File: config.mk
export PLATFORM = asap7
export DESIGN_NAME = lift_dispatcher
export DESIGN_NICKNAME = d
export VERILOG_FILES = /design/src/rtl/lift_dispatcher.sv
export SDC_FILE = /design/constraint.sdc
export NUM_CORES = 1
export LEC_CHECK = 0
export BUFFER_PORTS_ARGS = -buffer_cell BUFx4_ASAP7_75t_R
export CORE_UTILIZATION = 28
export CORNER = TC
export DETAILED_ROUTE_END_ITERATION = 8
export PLACE_DENSITY_LB_ADDON = 0.3
export SLEW_MARGIN = 20
export SYNTH_ARGS = -nofsm -noshare
export SYNTH_HDL_FRONTEND = slang
export SYNTH_SLANG_ARGS = --single-unit
File: constraint.sdc
# times in ps, capacitances in fF
create_clock -name clock -period 1025 [get_ports clock]
set_clock_uncertainty 15 [all_clocks]
set_input_delay 51.25 -clock clock [delete_from_list [all_inputs] [get_ports clock]]
set_output_delay 51.25 -clock clock [all_outputs]
set_load 2 [all_outputs]
File: src/rtl/lift_dispatcher.sv
// lift_dispatcher: assigns hall calls to the nearest idle car of NUM_LIFTS, each with its own travel/door FSM.
// Define LIFT_SEG_DISPLAY_EN to add a registered 7-segment display of the last assigned car number.
module lift_dispatcher #(
   parameter int NUM_LIFTS   = 2,
   parameter int FLOOR_W     = 4,
   parameter int NUM_FLOORS  = 16,
   parameter int MOVE_CYCLES = 4,
   parameter int DOOR_CYCLES = 8,
   localparam int ID_W = (NUM_LIFTS > 1) ? $clog2(NUM_LIFTS) : 1
) (
   input  logic                           clock,
   input  logic                           reset,
   input  logic                           call_valid,
   input  logic [FLOOR_W-1:0]             call_floor,
   output logic                           call_ready,
   output logic                           call_err,
   output logic                           assign_valid,
   output logic [ID_W-1:0]                assign_id,
   output logic [NUM_LIFTS*FLOOR_W-1:0]   lift_pos,
   output logic [NUM_LIFTS-1:0]           lift_up,
   output logic [NUM_LIFTS-1:0]           lift_down,
   output logic [NUM_LIFTS-1:0]           door_open
`ifdef LIFT_SEG_DISPLAY_EN
   ,
   output logic [6:0]                     seg_display
`endif
);
   localparam int CNT_MAX = (MOVE_CYCLES > DOOR_CYCLES) ? MOVE_CYCLES : DOOR_CYCLES;
   localparam int CNT_W   = $clog2(CNT_MAX + 1);

   typedef enum logic [1:0] {IDLE, MOVE, DOOR} state_t;

   state_t             state       [NUM_LIFTS];
   state_t             state_next  [NUM_LIFTS];
   logic [FLOOR_W-1:0] pos         [NUM_LIFTS];
   logic [FLOOR_W-1:0] pos_next    [NUM_LIFTS];
   logic [FLOOR_W-1:0] target      [NUM_LIFTS];
   logic [FLOOR_W-1:0] target_next [NUM_LIFTS];
   logic [CNT_W-1:0]   count       [NUM_LIFTS];
   logic [CNT_W-1:0]   count_next  [NUM_LIFTS];

   logic               found, merge, accept, bad, do_assign;
   logic [ID_W-1:0]    best_id;
   logic [FLOOR_W-1:0] best_dist;

   function automatic logic [FLOOR_W-1:0] distance(input logic [FLOOR_W-1:0] a, input logic [FLOOR_W-1:0] b);
      return (a > b) ? a - b : b - a;
   endfunction

   // Scan cars: readiness, merge against busy targets, nearest idle car (strict < keeps lowest index on ties).
   always_comb begin
      call_ready = 1'b0;
      merge      = 1'b0;
      found      = 1'b0;
      best_id    = '0;
      best_dist  = '0;
      for (int i = 0; i < NUM_LIFTS; i++) begin
         if (state[i] == IDLE) begin
            call_ready = 1'b1;
            if (!found || distance(call_floor, pos[i]) < best_dist) begin
               found     = 1'b1;
               best_id   = ID_W'(i);
               best_dist = distance(call_floor, pos[i]);
            end
         end else if (target[i] == call_floor) begin
            merge = 1'b1;
         end
      end
   end

   assign accept    = call_valid && call_ready;
   assign bad       = int'(call_floor) >= NUM_FLOORS;
   assign do_assign = accept && !bad && !merge;

   always_comb begin
      for (int i = 0; i < NUM_LIFTS; i++) begin
         state_next[i]  = state[i];
         pos_next[i]    = pos[i];
         target_next[i] = target[i];
         count_next[i]  = count[i];
         case (state[i])
            IDLE: if (do_assign && best_id == ID_W'(i)) begin
               target_next[i] = call_floor;
               count_next[i]  = '0;
               state_next[i]  = (call_floor == pos[i]) ? DOOR : MOVE;
            end
            MOVE: if (count[i] == CNT_W'(MOVE_CYCLES - 1)) begin
               count_next[i] = '0;
               pos_next[i]   = (target[i] > pos[i]) ? pos[i] + 1'b1 : pos[i] - 1'b1;
               state_next[i] = (pos_next[i] == target[i]) ? DOOR : MOVE;
            end else begin
               count_next[i] = count[i] + 1'b1;
            end
            DOOR: if (count[i] == CNT_W'(DOOR_CYCLES - 1)) begin
               count_next[i] = '0;
               state_next[i] = IDLE;
            end else begin
               count_next[i] = count[i] + 1'b1;
            end
            default: state_next[i] = IDLE;
         endcase
      end
   end

   always_ff @(posedge clock or posedge reset) begin
      if (reset) begin
         for (int i = 0; i < NUM_LIFTS; i++) begin
            state[i]  <= IDLE;
            pos[i]    <= '0;
            target[i] <= '0;
            count[i]  <= '0;
         end
         assign_valid <= 1'b0;
         assign_id    <= '0;
         call_err     <= 1'b0;
      end else begin
         for (int i = 0; i < NUM_LIFTS; i++) begin
            state[i]  <= state_next[i];
            pos[i]    <= pos_next[i];
            target[i] <= target_next[i];
            count[i]  <= count_next[i];
         end
         assign_valid <= do_assign;
         call_err     <= accept && bad;
         if (do_assign) assign_id <= best_id;
      end
   end

   for (genvar g = 0; g < NUM_LIFTS; g++) begin : g_car
      assign lift_pos[g*FLOOR_W +: FLOOR_W] = pos[g];
      assign lift_up[g]   = (state[g] == MOVE) && (target[g] > pos[g]);
      assign lift_down[g] = (state[g] == MOVE) && (target[g] < pos[g]);
      assign door_open[g] = (state[g] == DOOR);
   end

`ifdef LIFT_SEG_DISPLAY_EN
   // Shows car number (assign_id + 1), active-high segments a..g.
   function automatic logic [6:0] seg_code(input logic [ID_W-1:0] id);
      case (int'(id))
         0:       return 7'b0110000;
         1:       return 7'b1101101;
         2:       return 7'b1111001;
         3:       return 7'b0110011;
         4:       return 7'b1011011;
         5:       return 7'b1011111;
         6:       return 7'b1110000;
         default: return 7'b1111111;
      endcase
   endfunction

   always_ff @(posedge clock or posedge reset) begin
      if (reset) seg_display <= 7'b0000000;
      else if (do_assign) seg_display <= seg_code(best_id);
   end
`endif
endmodule

==> summary.txt, run 1 <==
Run status
  – Outcome: complete, no violations

Routing
  – WL M2: 364 um
  – Iteration-0 DRC Markers: 73
  – Final wirelength: 834 um
  – Post-DR wirelength/cell: 1.841 um
  – Drt first pass iters: 4
  – Routed wl M3: 406 um
  – M4 wire length: 51 um
  – Antenna-violating nets left: 0
  – DRC: 0
  – Vias/cell: 6.490
  – Via count: 2940

Layout
  – Synth-to-layout area growth: 12.43%
  – Share of cells above drive strength 1: 0.3967
  – Antenna cells: 0
  – Final layout net count: 376
  – Final core occ: 0.3206
  – Layout Cells excl Fill: 453

Timing
  – Slew @ Worst Pin: 109.8 ps
  – Crit path time final: 528.5 ps
  – Crit share post-route: 0.5156
  – Hold Slack: 16.76 ps
  – FMAX: 1.892 GHz
  – Unrepaired setup endpoints after global routing: no
  – Fin. Hold Viols: 0
  – Setup TNS: 0 ps
  – Relative max-transition margin: 0.6570
  – Final setup vio count: 0
  – Fin. max-slew vios: 0

Critical path
  – Max Fanout on Critical Path: 10
  – Crit path kind: register to register
  – R2R Setup Slk: 497 ps
  – Critical Path End Type: register
  – Element type at the critical path start: register
  – CP Data Arrival Time: 550 ps
  – R2R Path Start: lift_pos[3]
  – R2r worst-path depth: 11
  – WP data required: 1047 ps
  – R2R Path End: state[3]

Floorplanning
  – Row count: 45
  – I/O Pins: 25
  – Die footprint: 204.9 sq um
  – Starting Density: 0.2852
  – Die Wd: 14.32 um
  – Die Y: 14.32 um
  – CORE AREA: 148.9 sq um

Yosys
  – Top_reg_cell synth: DFFASRHQNx1
  – #FFs+latches synth: 30
  – Post-synthesis sequential area ratio: 0.2678
  – Async set-or-reset flop fraction in the synthesized netlist: 1.000
  – Syn_area_per_cell: 0.1327 sq um
  – Synth Cell Area: 42.47 sq um
  – YS warnings: 1
  – Synth cell types: 46
  – Gate Count Post-Synth: 320

Placed design
  – Port Buf Inserts: 23
  – Placed cells: 446
  – Final HPWL DP: 648 um
  – Gp weighted congestion: 0.5262

CTS
  – Clock root buffer: BUFx4
  – Maximum clock path buffer count: 2
  – Worst-path clk slew: 19 ps
  – Hold-fix buffers at CTS: 0
  – Clock sinks: 30
  – Cts repair resizes: 0
  – Worst skew pair latency: 54 ps
  – Htree depth: 2
  – Postcts setup bufs: 0
  – CTS tree: built
  – Num CTS Buffers: 5

Global route
  – Pin count of the biggest net entering global routing: 31
  – GRT Total Usage: 0.05079
  – First-pass GRT wire length: 1349 um
  – Grt total ovfl: 0
  – Number of global-route vias before repair: 2735

Power
  – LEAKAGE: 32.68 nW
  – Total power: 0.3892 mW
  – PwrDens: 8150 mW/mm^2
  – VDD IR max: 1519 uV

Worst hold path
  – Min-delay worst type: input pin to register
  – Hold Crit Endpoint: assign_valid
  – Hold Path Depth: 2
  – Hold Path Origin: call_valid

Job
  – Max-Cap Viols: 0
sequential cells by signal, summed over array words and instances (netlist names):
register,cells
assign_id,1
assign_valid,1
lift_pos,8
count,8
target,8
state,4
through the flow:
stage               setup slack (ps)  area (sq um)
floorplan                      553.0         43.74
global route                   475.2         47.75
detailed placement             504.7         47.09
finish                         496.5         47.75
global placement               515.1         47.09
CTS                            498.0         47.75
where the power goes:
group	switching (mW)	internal, mW	total [mW]
logic	0.117	0.161	0.277
clock network	0.0117	0.0107	0.0224
registers	0.0320	0.0574	0.0894
Yosys cell counts (3+ instances only):
cell type	count	area share
AND2x2	20	0.041
AO221x1	5	0.017
NOR2x1	16	0.033
BUFx2	7	0.012
INVx1	41	0.042
NAND2x1	20	0.041
BUFx6f	5	0.017
FAx1	6	0.029
OR2x2	10	0.021
DFFASRHQNx1	30	0.27
OR4x1	16	0.038
OA211x2	11	0.030
AND3x1	5	0.010
AOI211x1	3	0.012
AO22x1	5	0.015
AOI21x1	6	0.016
OA31x2	3	0.015
XNOR2x2	22	0.083
OA21x2	18	0.043
AND4x1	3	0.0072
AO32x1	5	0.014
AO21x1	11	0.023
OR3x1	4	0.0082
OAI21x1	4	0.011
BUFx3	4	0.0082
XOR2x2	16	0.060
area by class of cell:
class / instances / area (sq um)
clock buffer: 7 / 0.6561
fill: 705 / 101.2
inverter: 42 / 1.852
multi-input combinational: 229 / 27.45
sequential: 30 / 11.37
tap: 90 / 2.624
tie: 31 / 1.356
timing repair buffer: 24 / 2.435
cells in the final DEF, fill, tap and decap left out, types with 18 or more instances in the layout:
master,n
TIEHIx1,30
AND2x2,20
DFFASRHQNx1,30
XNOR2x2,22
OA21x2,18
NAND2x1,20
INVx1,41
BUFx4,28
worst max-delay path by stage:
stage,startpoint,endpoint,slack [ps],cells past startpoint
after floorplan,lift_pos[3],state[3],553,12
after global routing,lift_pos[3],state[3],475,11
after CTS,lift_pos[3],state[3],498,11
after detailed placement,lift_pos[3],state[3],505,11
final,lift_pos[3],state[3],497,11
after global placement,lift_pos[3],state[3],515,11
worst max-delay path, cell delays in order, from the launching register on:
cell         delay, ps
DFFASRHQNx1        102
XNOR2x2             51
OA211x2             38
AO221x1             38
INVx1               27
FAx1                25
INVx1               20
FAx1                68
XOR2x2              43
OR5x1               43
AOI211x1            15
AO22x2              25
kinds of logic (layout without fill, tap and decap cells):
family | count (synthesis) | count (layout) | synth area share
simple gates | 101 | 101 | 0.2252
xor+xnor | 41 | 41 | 0.1559
fa+ha+maj | 8 | 8 | 0.03502
other cells | 2 | 31 | 0.002060
compound gates | 79 | 79 | 0.2303
flops | 30 | 30 | 0.2678
buf+inv | 59 | 73 | 0.08376
per-layer routing:
| layer | track usage | part of all wire |
|---|---|---|
| M7 | 0 | 0 |
| M6 | 0 | 0 |
| M5 | 0.009167 | 0.014 |
| M4 | 0.01491 | 0.061 |
| M3 | 0.1018 | 0.49 |
| M2 | 0.1199 | 0.44 |
Power figures use the tool's default switching activity.
==> inputs of run 2 (changes only) <==
Clock period 1025 ps to 440 ps, I/O delays scaled along.
==> summary.txt, run 2 (synthesis results as in run 1) <==
Power
  – Clock power frac: 0.067 (+0.009)
  – PwrDens: 19950 mW/mm^2 (+140%)
  – Logic pwr share: 0.767 (+0.054)
  – VDD IR max: 4042 uV (+170%)
  – LEAKAGE: 37.40 nW (+14%)
  – Internal cell power: 0.6318 mW (+180%)
  – Sw Ratio: 0.3866 (-0.02550)
  – Total power: 1.030 mW (+160%)
  – Flop pwr share: 0.166 (-0.064)
  – Switching pwr: 0.3982 mW (+150%)

Critical path
  – Worst path most repeated cell: FAx1
  – WP data required: 462 ps (-584 ps)
  – CP max stage delay: 65 ps (-36 ps)
  – Max Fanout on Critical Path: 2 (-8)
  – Element type at the critical path start: register
  – CP max stage cell: DFFASRHQNx1
  – Crit path kind: register to register
  – Buffers and inverters on the worst path: 2 (unchanged)
  – Critical Path End Type: register
  – Top delay family on crit path: compound AO/OA/AOI/OAI gates
  – CP Data Arrival Time: 472 ps (-79 ps)
  – Crit-path cells: XNOR2x2 -> OA211x2 -> AO221x1 -> INVx2 -> FAx1 -> INVx1 -> FAx1 -> XOR2x2 -> OR5x1 -> AOI211x1 -> AO22x2

Global route
  – GRT Total Usage: 0.05338 (+0.002593)
  – Pin count of the biggest net entering global routing: 20 (-35%)
  – Grt total ovfl: 0 (unchanged)
  – Number of global-route vias before repair: 2932 (+7.2%)
  – First-pass GRT wire length: 1419 um (+5.2%)

Timing
  – Relative max-transition margin: 0.6781 (+0.02106)
  – Slew @ Worst Pin: 103.0 ps (-6.739 ps)
  – Final setup vio count: 4 (+4)
  – Fin. max-slew vios: 0 (unchanged)
  – Crit path time final: 449.2 ps (-79.26 ps)
  – Unrepaired setup endpoints after global routing: yes
  – Fin. Hold Viols: 0 (unchanged)
  – Crit share post-route: 1.021 (+0.5054)
  – FMAX: 2.226 GHz (+18%)
  – Hold Slack: 1.262 ps (-15.50 ps)
  – Setup ws final: -9.219 ps (-505.7 ps)

Routing
  – Post-DR wirelength/cell: 1.758 um (-4.5%)
  – M4 wire length: 62 um (+22%)
  – Vias/cell: 6.222 (-4.1%)
  – Final wirelength: 870 um (+4.3%)
  – Routed wl M3: 442 um (+8.9%)
  – WL M2: 349 um (-4.1%)
  – DRC: 0 (unchanged)
  – Drt first pass iters: 3 (-1)
  – Via count: 3080 (+4.8%)
  – Iteration-0 DRC Markers: 71 (-2.7%)
  – Antenna-violating nets left: 0 (unchanged)

Floorplanning
  – Die Y: 14.32 um (unchanged)
  – Row count: 45 (unchanged)
  – Die Wd: 14.32 um (unchanged)
  – I/O Pins: 25 (unchanged)
  – Starting Density: 0.2852 (unchanged)
  – CORE AREA: 148.9 sq um (unchanged)
  – Die footprint: 204.9 sq um (unchanged)

Layout
  – Final layout net count: 417 (+11%)
  – Multi-input gate area: 27.45 sq um (unchanged)
  – Fill count: 740 (+5.0%)
  – Register area: 11.37 sq um (unchanged)
  – Commonest non-fill, non-tap cell in the layout: INVx1
  – Most frequent cells in the layout: INVx1, BUFx3, DFFASRHQNx1, TIEHIx1, BUFx4
  – Synth-to-layout area growth: 21.56%
  – Antenna cells: 0 (unchanged)
  – Share of cells above drive strength 1: 0.4617 (+0.06503)

CTS
  – CTS tree: built
  – Worst-path clk slew: 20 ps (about the same)
  – Num CTS Buffers: 5 (unchanged)
  – Clock sinks: 30 (unchanged)
  – Maximum clock path buffer count: 2 (unchanged)
  – Worst skew pair latency: 55 ps (about the same)
  – Clock root buffer: BUFx4
  – Htree depth: 2 (unchanged)

Worst hold path
  – Min-delay worst type: input pin to register

Placed design
  – Port Buf Inserts: 23 (unchanged)
  – Gp weighted congestion: 0.5344 (+1.6%)
  – Final HPWL DP: 693.9 um (+7.1%)

Job
  – Max-Cap Viols: 0 (unchanged)

Run status
  – Failing checks: setup timing
  – Outcome: complete, but fails checks
run 2: changes by cell type in the layout (fill, tap and decap cells not counted), sizes merged:
| cell | before | now |
|---|---|---|
| BUF | 31 | 73 |
run 2: metrics by stage:
step	cell area, sq um	setup slack (ps)	setup TNS (ps)	utilization	cells
final	51.63	-9.219	-18.65	0.3466	495
after global routing	51.63	-22.16	-71.31	0.3466	495
after CTS	51.18	-12.51	-23.03	0.3436	490
after detailed placement	49.82	-7.812	-21.43	0.3345	477
after global placement	49.82	-11.24	-13.67	0.3345	477
after floorplan	43.83	-25.42	-86.55	-	349
run 2: repair_timing:
item,CTS,global route
endpoints found under the setup margin,4,4
setup buffers,2,4
gates resized for setup,0,1
hold buffers,3,1
hold endpoints to repair,12,1
pin swaps,6,7
run 2: path summary, 6_finish.rpt:
path / startpoint / endpoint / slack [ps] / cells after the start
min reg2reg: assign_id / assign_id / 56 / 2
max: lift_pos[2] / state[3] / -9 / 11
min in group asynchronous: reset / target[3] / 13 / 4
max in group asynchronous: reset / target[7] / 314 / 5
min: call_floor[3] / target[7] / 1 / 2
max reg2reg: lift_pos[2] / state[3] / -9 / 11
run 2: area by class of cell:
class | instances | area share
flip-flops and latches | 30 | 0.2203
tie cells | 31 | 0.02626
repair buffers | 65 | 0.1161
inverters | 42 | 0.03615
clock buffers | 8 | 0.01864
multi-input cells | 229 | 0.5318
well taps | 90 | 0.05083
run 2: layer usage:
layer / vias up / track usage / part of all wire
M7: - / 0 / 0
M6: 0 / 0 / 0
M5: 0 / 0.01156 / 0.017
M4: 19 / 0.01587 / 0.071
M2: 1720 / 0.1199 / 0.40
M3: 132 / 0.1106 / 0.51
M1: 1209 / - / -
run 2: power groups by stage:
stage	registers, mW	logic (mW)	clock network, mW
after CTS	0.171	0.782	0.0708
final	0.171	0.790	0.0690
after floorplan	0.173	0.611	0
after global routing	0.175	0.827	0.0733
after global placement	0.173	0.765	0
after detailed placement	0.174	0.768	0
==> inputs of run 3 (changes only) <==
Settings changed: CORE_UTILIZATION 28 to 32.
==> summary.txt, run 3 (synthesis results as in run 1) <==
Placed design
  – Gp weighted congestion: 0.5348 (about the same)
  – Final HPWL DP: 679.2 um (-2.1%)
  – Pre-CTS setup slack: -8.415 ps (-0.6037 ps)
  – Port Buf Inserts: 23 (unchanged)

Critical path
  – CP Data Arrival Time: 470 ps (-2 ps)
  – R2R Path End: state[3]
  – Buffers and inverters on the worst path: 3 (+1)
  – R2R Setup Slk: -7 ps (+2 ps)
  – Critical Path End Type: register
  – R2r worst-path depth: 12 (+1)
  – CP max stage delay: 66 ps (about the same)
  – Crit-path cells: XNOR2x2 -> OA211x2 -> AO221x1 -> INVx2 -> FAx1 -> INVx1 -> FAx1 -> BUFx3 -> XOR2x2 -> OR5x1 -> AOI211x1 -> AO22x2
  – Crit path kind: register to register
  – Element type at the critical path start: register
  – Max Fanout on Critical Path: 2 (unchanged)
  – Top delay family on crit path: compound AO/OA/AOI/OAI gates
  – CP max stage cell: DFFASRHQNx1
  – R2R Path Start: lift_pos[3]
  – Worst path most repeated cell: FAx1
  – WP data required: 463 ps (about the same)

Routing
  – Via count: 3049 (-1.0%)
  – Post-DR wirelength/cell: 1.731 um (-1.5%)
  – Antenna-violating nets left: 0 (unchanged)
  – Routed wl M3: 424 um (-4.1%)
  – Iteration-0 DRC Markers: 68 (-4.2%)
  – DRC: 0 (unchanged)
  – Vias/cell: 6.261 (+0.62%)
  – Final wirelength: 843 um (-3.1%)
  – M4 wire length: 56 um (-9.7%)
  – Drt first pass iters: 3 (unchanged)
  – WL M2: 344 um (-1.4%)

CTS
  – Worst skew pair latency: 57 ps (+2 ps)
  – Maximum clock path buffer count: 2 (unchanged)
  – Clock root buffer: BUFx4
  – Htree depth: 2 (unchanged)
  – Num CTS Buffers: 5 (unchanged)
  – CTS tree: built
  – Worst-path clk slew: 20 ps (about the same)
  – Clock sinks: 30 (unchanged)

Timing
  – Fin. max-slew vios: 0 (unchanged)
  – Crit path time final: 447.1 ps (-2.096 ps)
  – FMAX: 2.237 GHz (+0.47%)
  – Unrepaired setup endpoints after global routing: yes
  – Setup ws final: -7.123 ps (+2.096 ps)
  – Slew @ Worst Pin: 90.45 ps (-12.57 ps)
  – Fin. Hold Viols: 0 (unchanged)
  – Crit share post-route: 1.016 (-0.004764)
  – Final setup vio count: 3 (-1)
  – Relative max-transition margin: 0.7173 (+0.03928)

Floorplanning
  – Die footprint: 182.8 sq um (-11%)
  – Die Wd: 13.52 um (-5.6%)
  – I/O Pins: 25 (unchanged)
  – Row count: 42 (-6.7%)
  – Die Y: 13.52 um (-5.6%)
  – CORE AREA: 129.8 sq um (-13%)
  – Starting Density: 0.3272 (+0.04199)

Layout
  – Share of cells above drive strength 1: 0.4591 (-0.002671)
  – Commonest non-fill, non-tap cell in the layout: INVx1
  – Most frequent cells in the layout: INVx1, BUFx3, DFFASRHQNx1, TIEHIx1, BUFx4
  – Synth-to-layout area growth: 20.77%
  – Antenna cells: 0 (unchanged)
  – Final layout net count: 415 (-0.48%)

Global route
  – Pin count of the biggest net entering global routing: 31 (+55%)
  – GRT Total Usage: 0.05961 (+0.006233)
  – Number of global-route vias before repair: 2942 (+0.34%)
  – First-pass GRT wire length: 1392 um (-1.9%)
  – Grt total ovfl: 0 (unchanged)

Worst hold path
  – Hold Crit Endpoint: target[5]
  – Hold Path Origin: call_floor[1]
  – Min-delay worst type: input pin to register
  – Hold Path Depth: 2 (unchanged)

Power
  – PwrDens: 20130 mW/mm^2 (+0.90%)
  – Total power: 1.033 mW (+0.24%)
  – LEAKAGE: 37.21 nW (-0.50%)
  – VDD IR max: 3794 uV (-6.1%)

Job
  – Max-Cap Viols: 0 (unchanged)

Run status
  – Failing checks: setup timing
  – Outcome: complete, but fails checks
[run 3: worst max path at each step]
stage	from	end	cells after the start
after global routing	target[2]	state[1]	11
final	lift_pos[3]	state[3]	12
after global placement	target[7]	state[3]	11
after detailed placement	target[7]	state[3]	11
after floorplan	lift_pos[3]	state[3]	12
after CTS	lift_pos[3]	state[3]	12
[run 3: power by group]
part | internal (mW) | switching [mW] | total, mW
Sequential | 0.133 | 0.0377 | 0.171
Combinational | 0.461 | 0.331 | 0.792
Clock | 0.0386 | 0.0307 | 0.0693
Total | 0.633 | 0.400 | 1.03
[run 3: worst reg2reg max path: stages, from the launching register on]
cell	delay, ps
DFFASRHQNx1	66
XNOR2x2	41
OA211x2	37
AO221x1	35
INVx2	14
FAx1	18
INVx1	20
FAx1	43
BUFx3	26
XOR2x2	28
OR5x1	48
AOI211x1	15
AO22x2	24
[run 3: through the flow]
step                      instance area [sq um]  TNS, ps  hold slack, ps  utilization  std cells
after detailed placement                  49.47   -22.95           44.53       0.3811        469
after floorplan                           43.83   -86.55           29.54            -        349
after CTS                                 51.21   -21.07          0.4855       0.3944        486
final                                     51.29   -16.48           2.023       0.3951        487
after global placement                    49.47   -14.60           44.70       0.3811        469
after global routing                      51.29   -57.80          0.6671       0.3951        487
[run 3: final cells by class]
cell class	instances	area, sq um
clock buffers	7	0.8894
tie cells	31	1.356
repair buffers	63	5.817
multi-input cells	229	27.45
flip-flops and latches	30	11.37
well taps	84	2.449
clock inverters	1	0.08748
inverters	42	1.866
fillers	637	78.53
[run 3: repair_timing]
item,in CTS,in global routing
setup endpoints to repair,4,4
endpoints found under the hold margin,34,0
pin swaps,11,8
gates resized for setup,1,0
cloned,0,0
hold buffers,6,0
setup buffers,3,1
[run 3: layer usage]
metal | up-vias | track usage | part of all wire
M5 | 0 | 0.01316 | 0.021
M7 | - | 0 | 0
M6 | 0 | 0 | 0
M4 | 22 | 0.01700 | 0.066
M1 | 1207 | - | -
M2 | 1713 | 0.1361 | 0.41
M3 | 107 | 0.1227 | 0.50
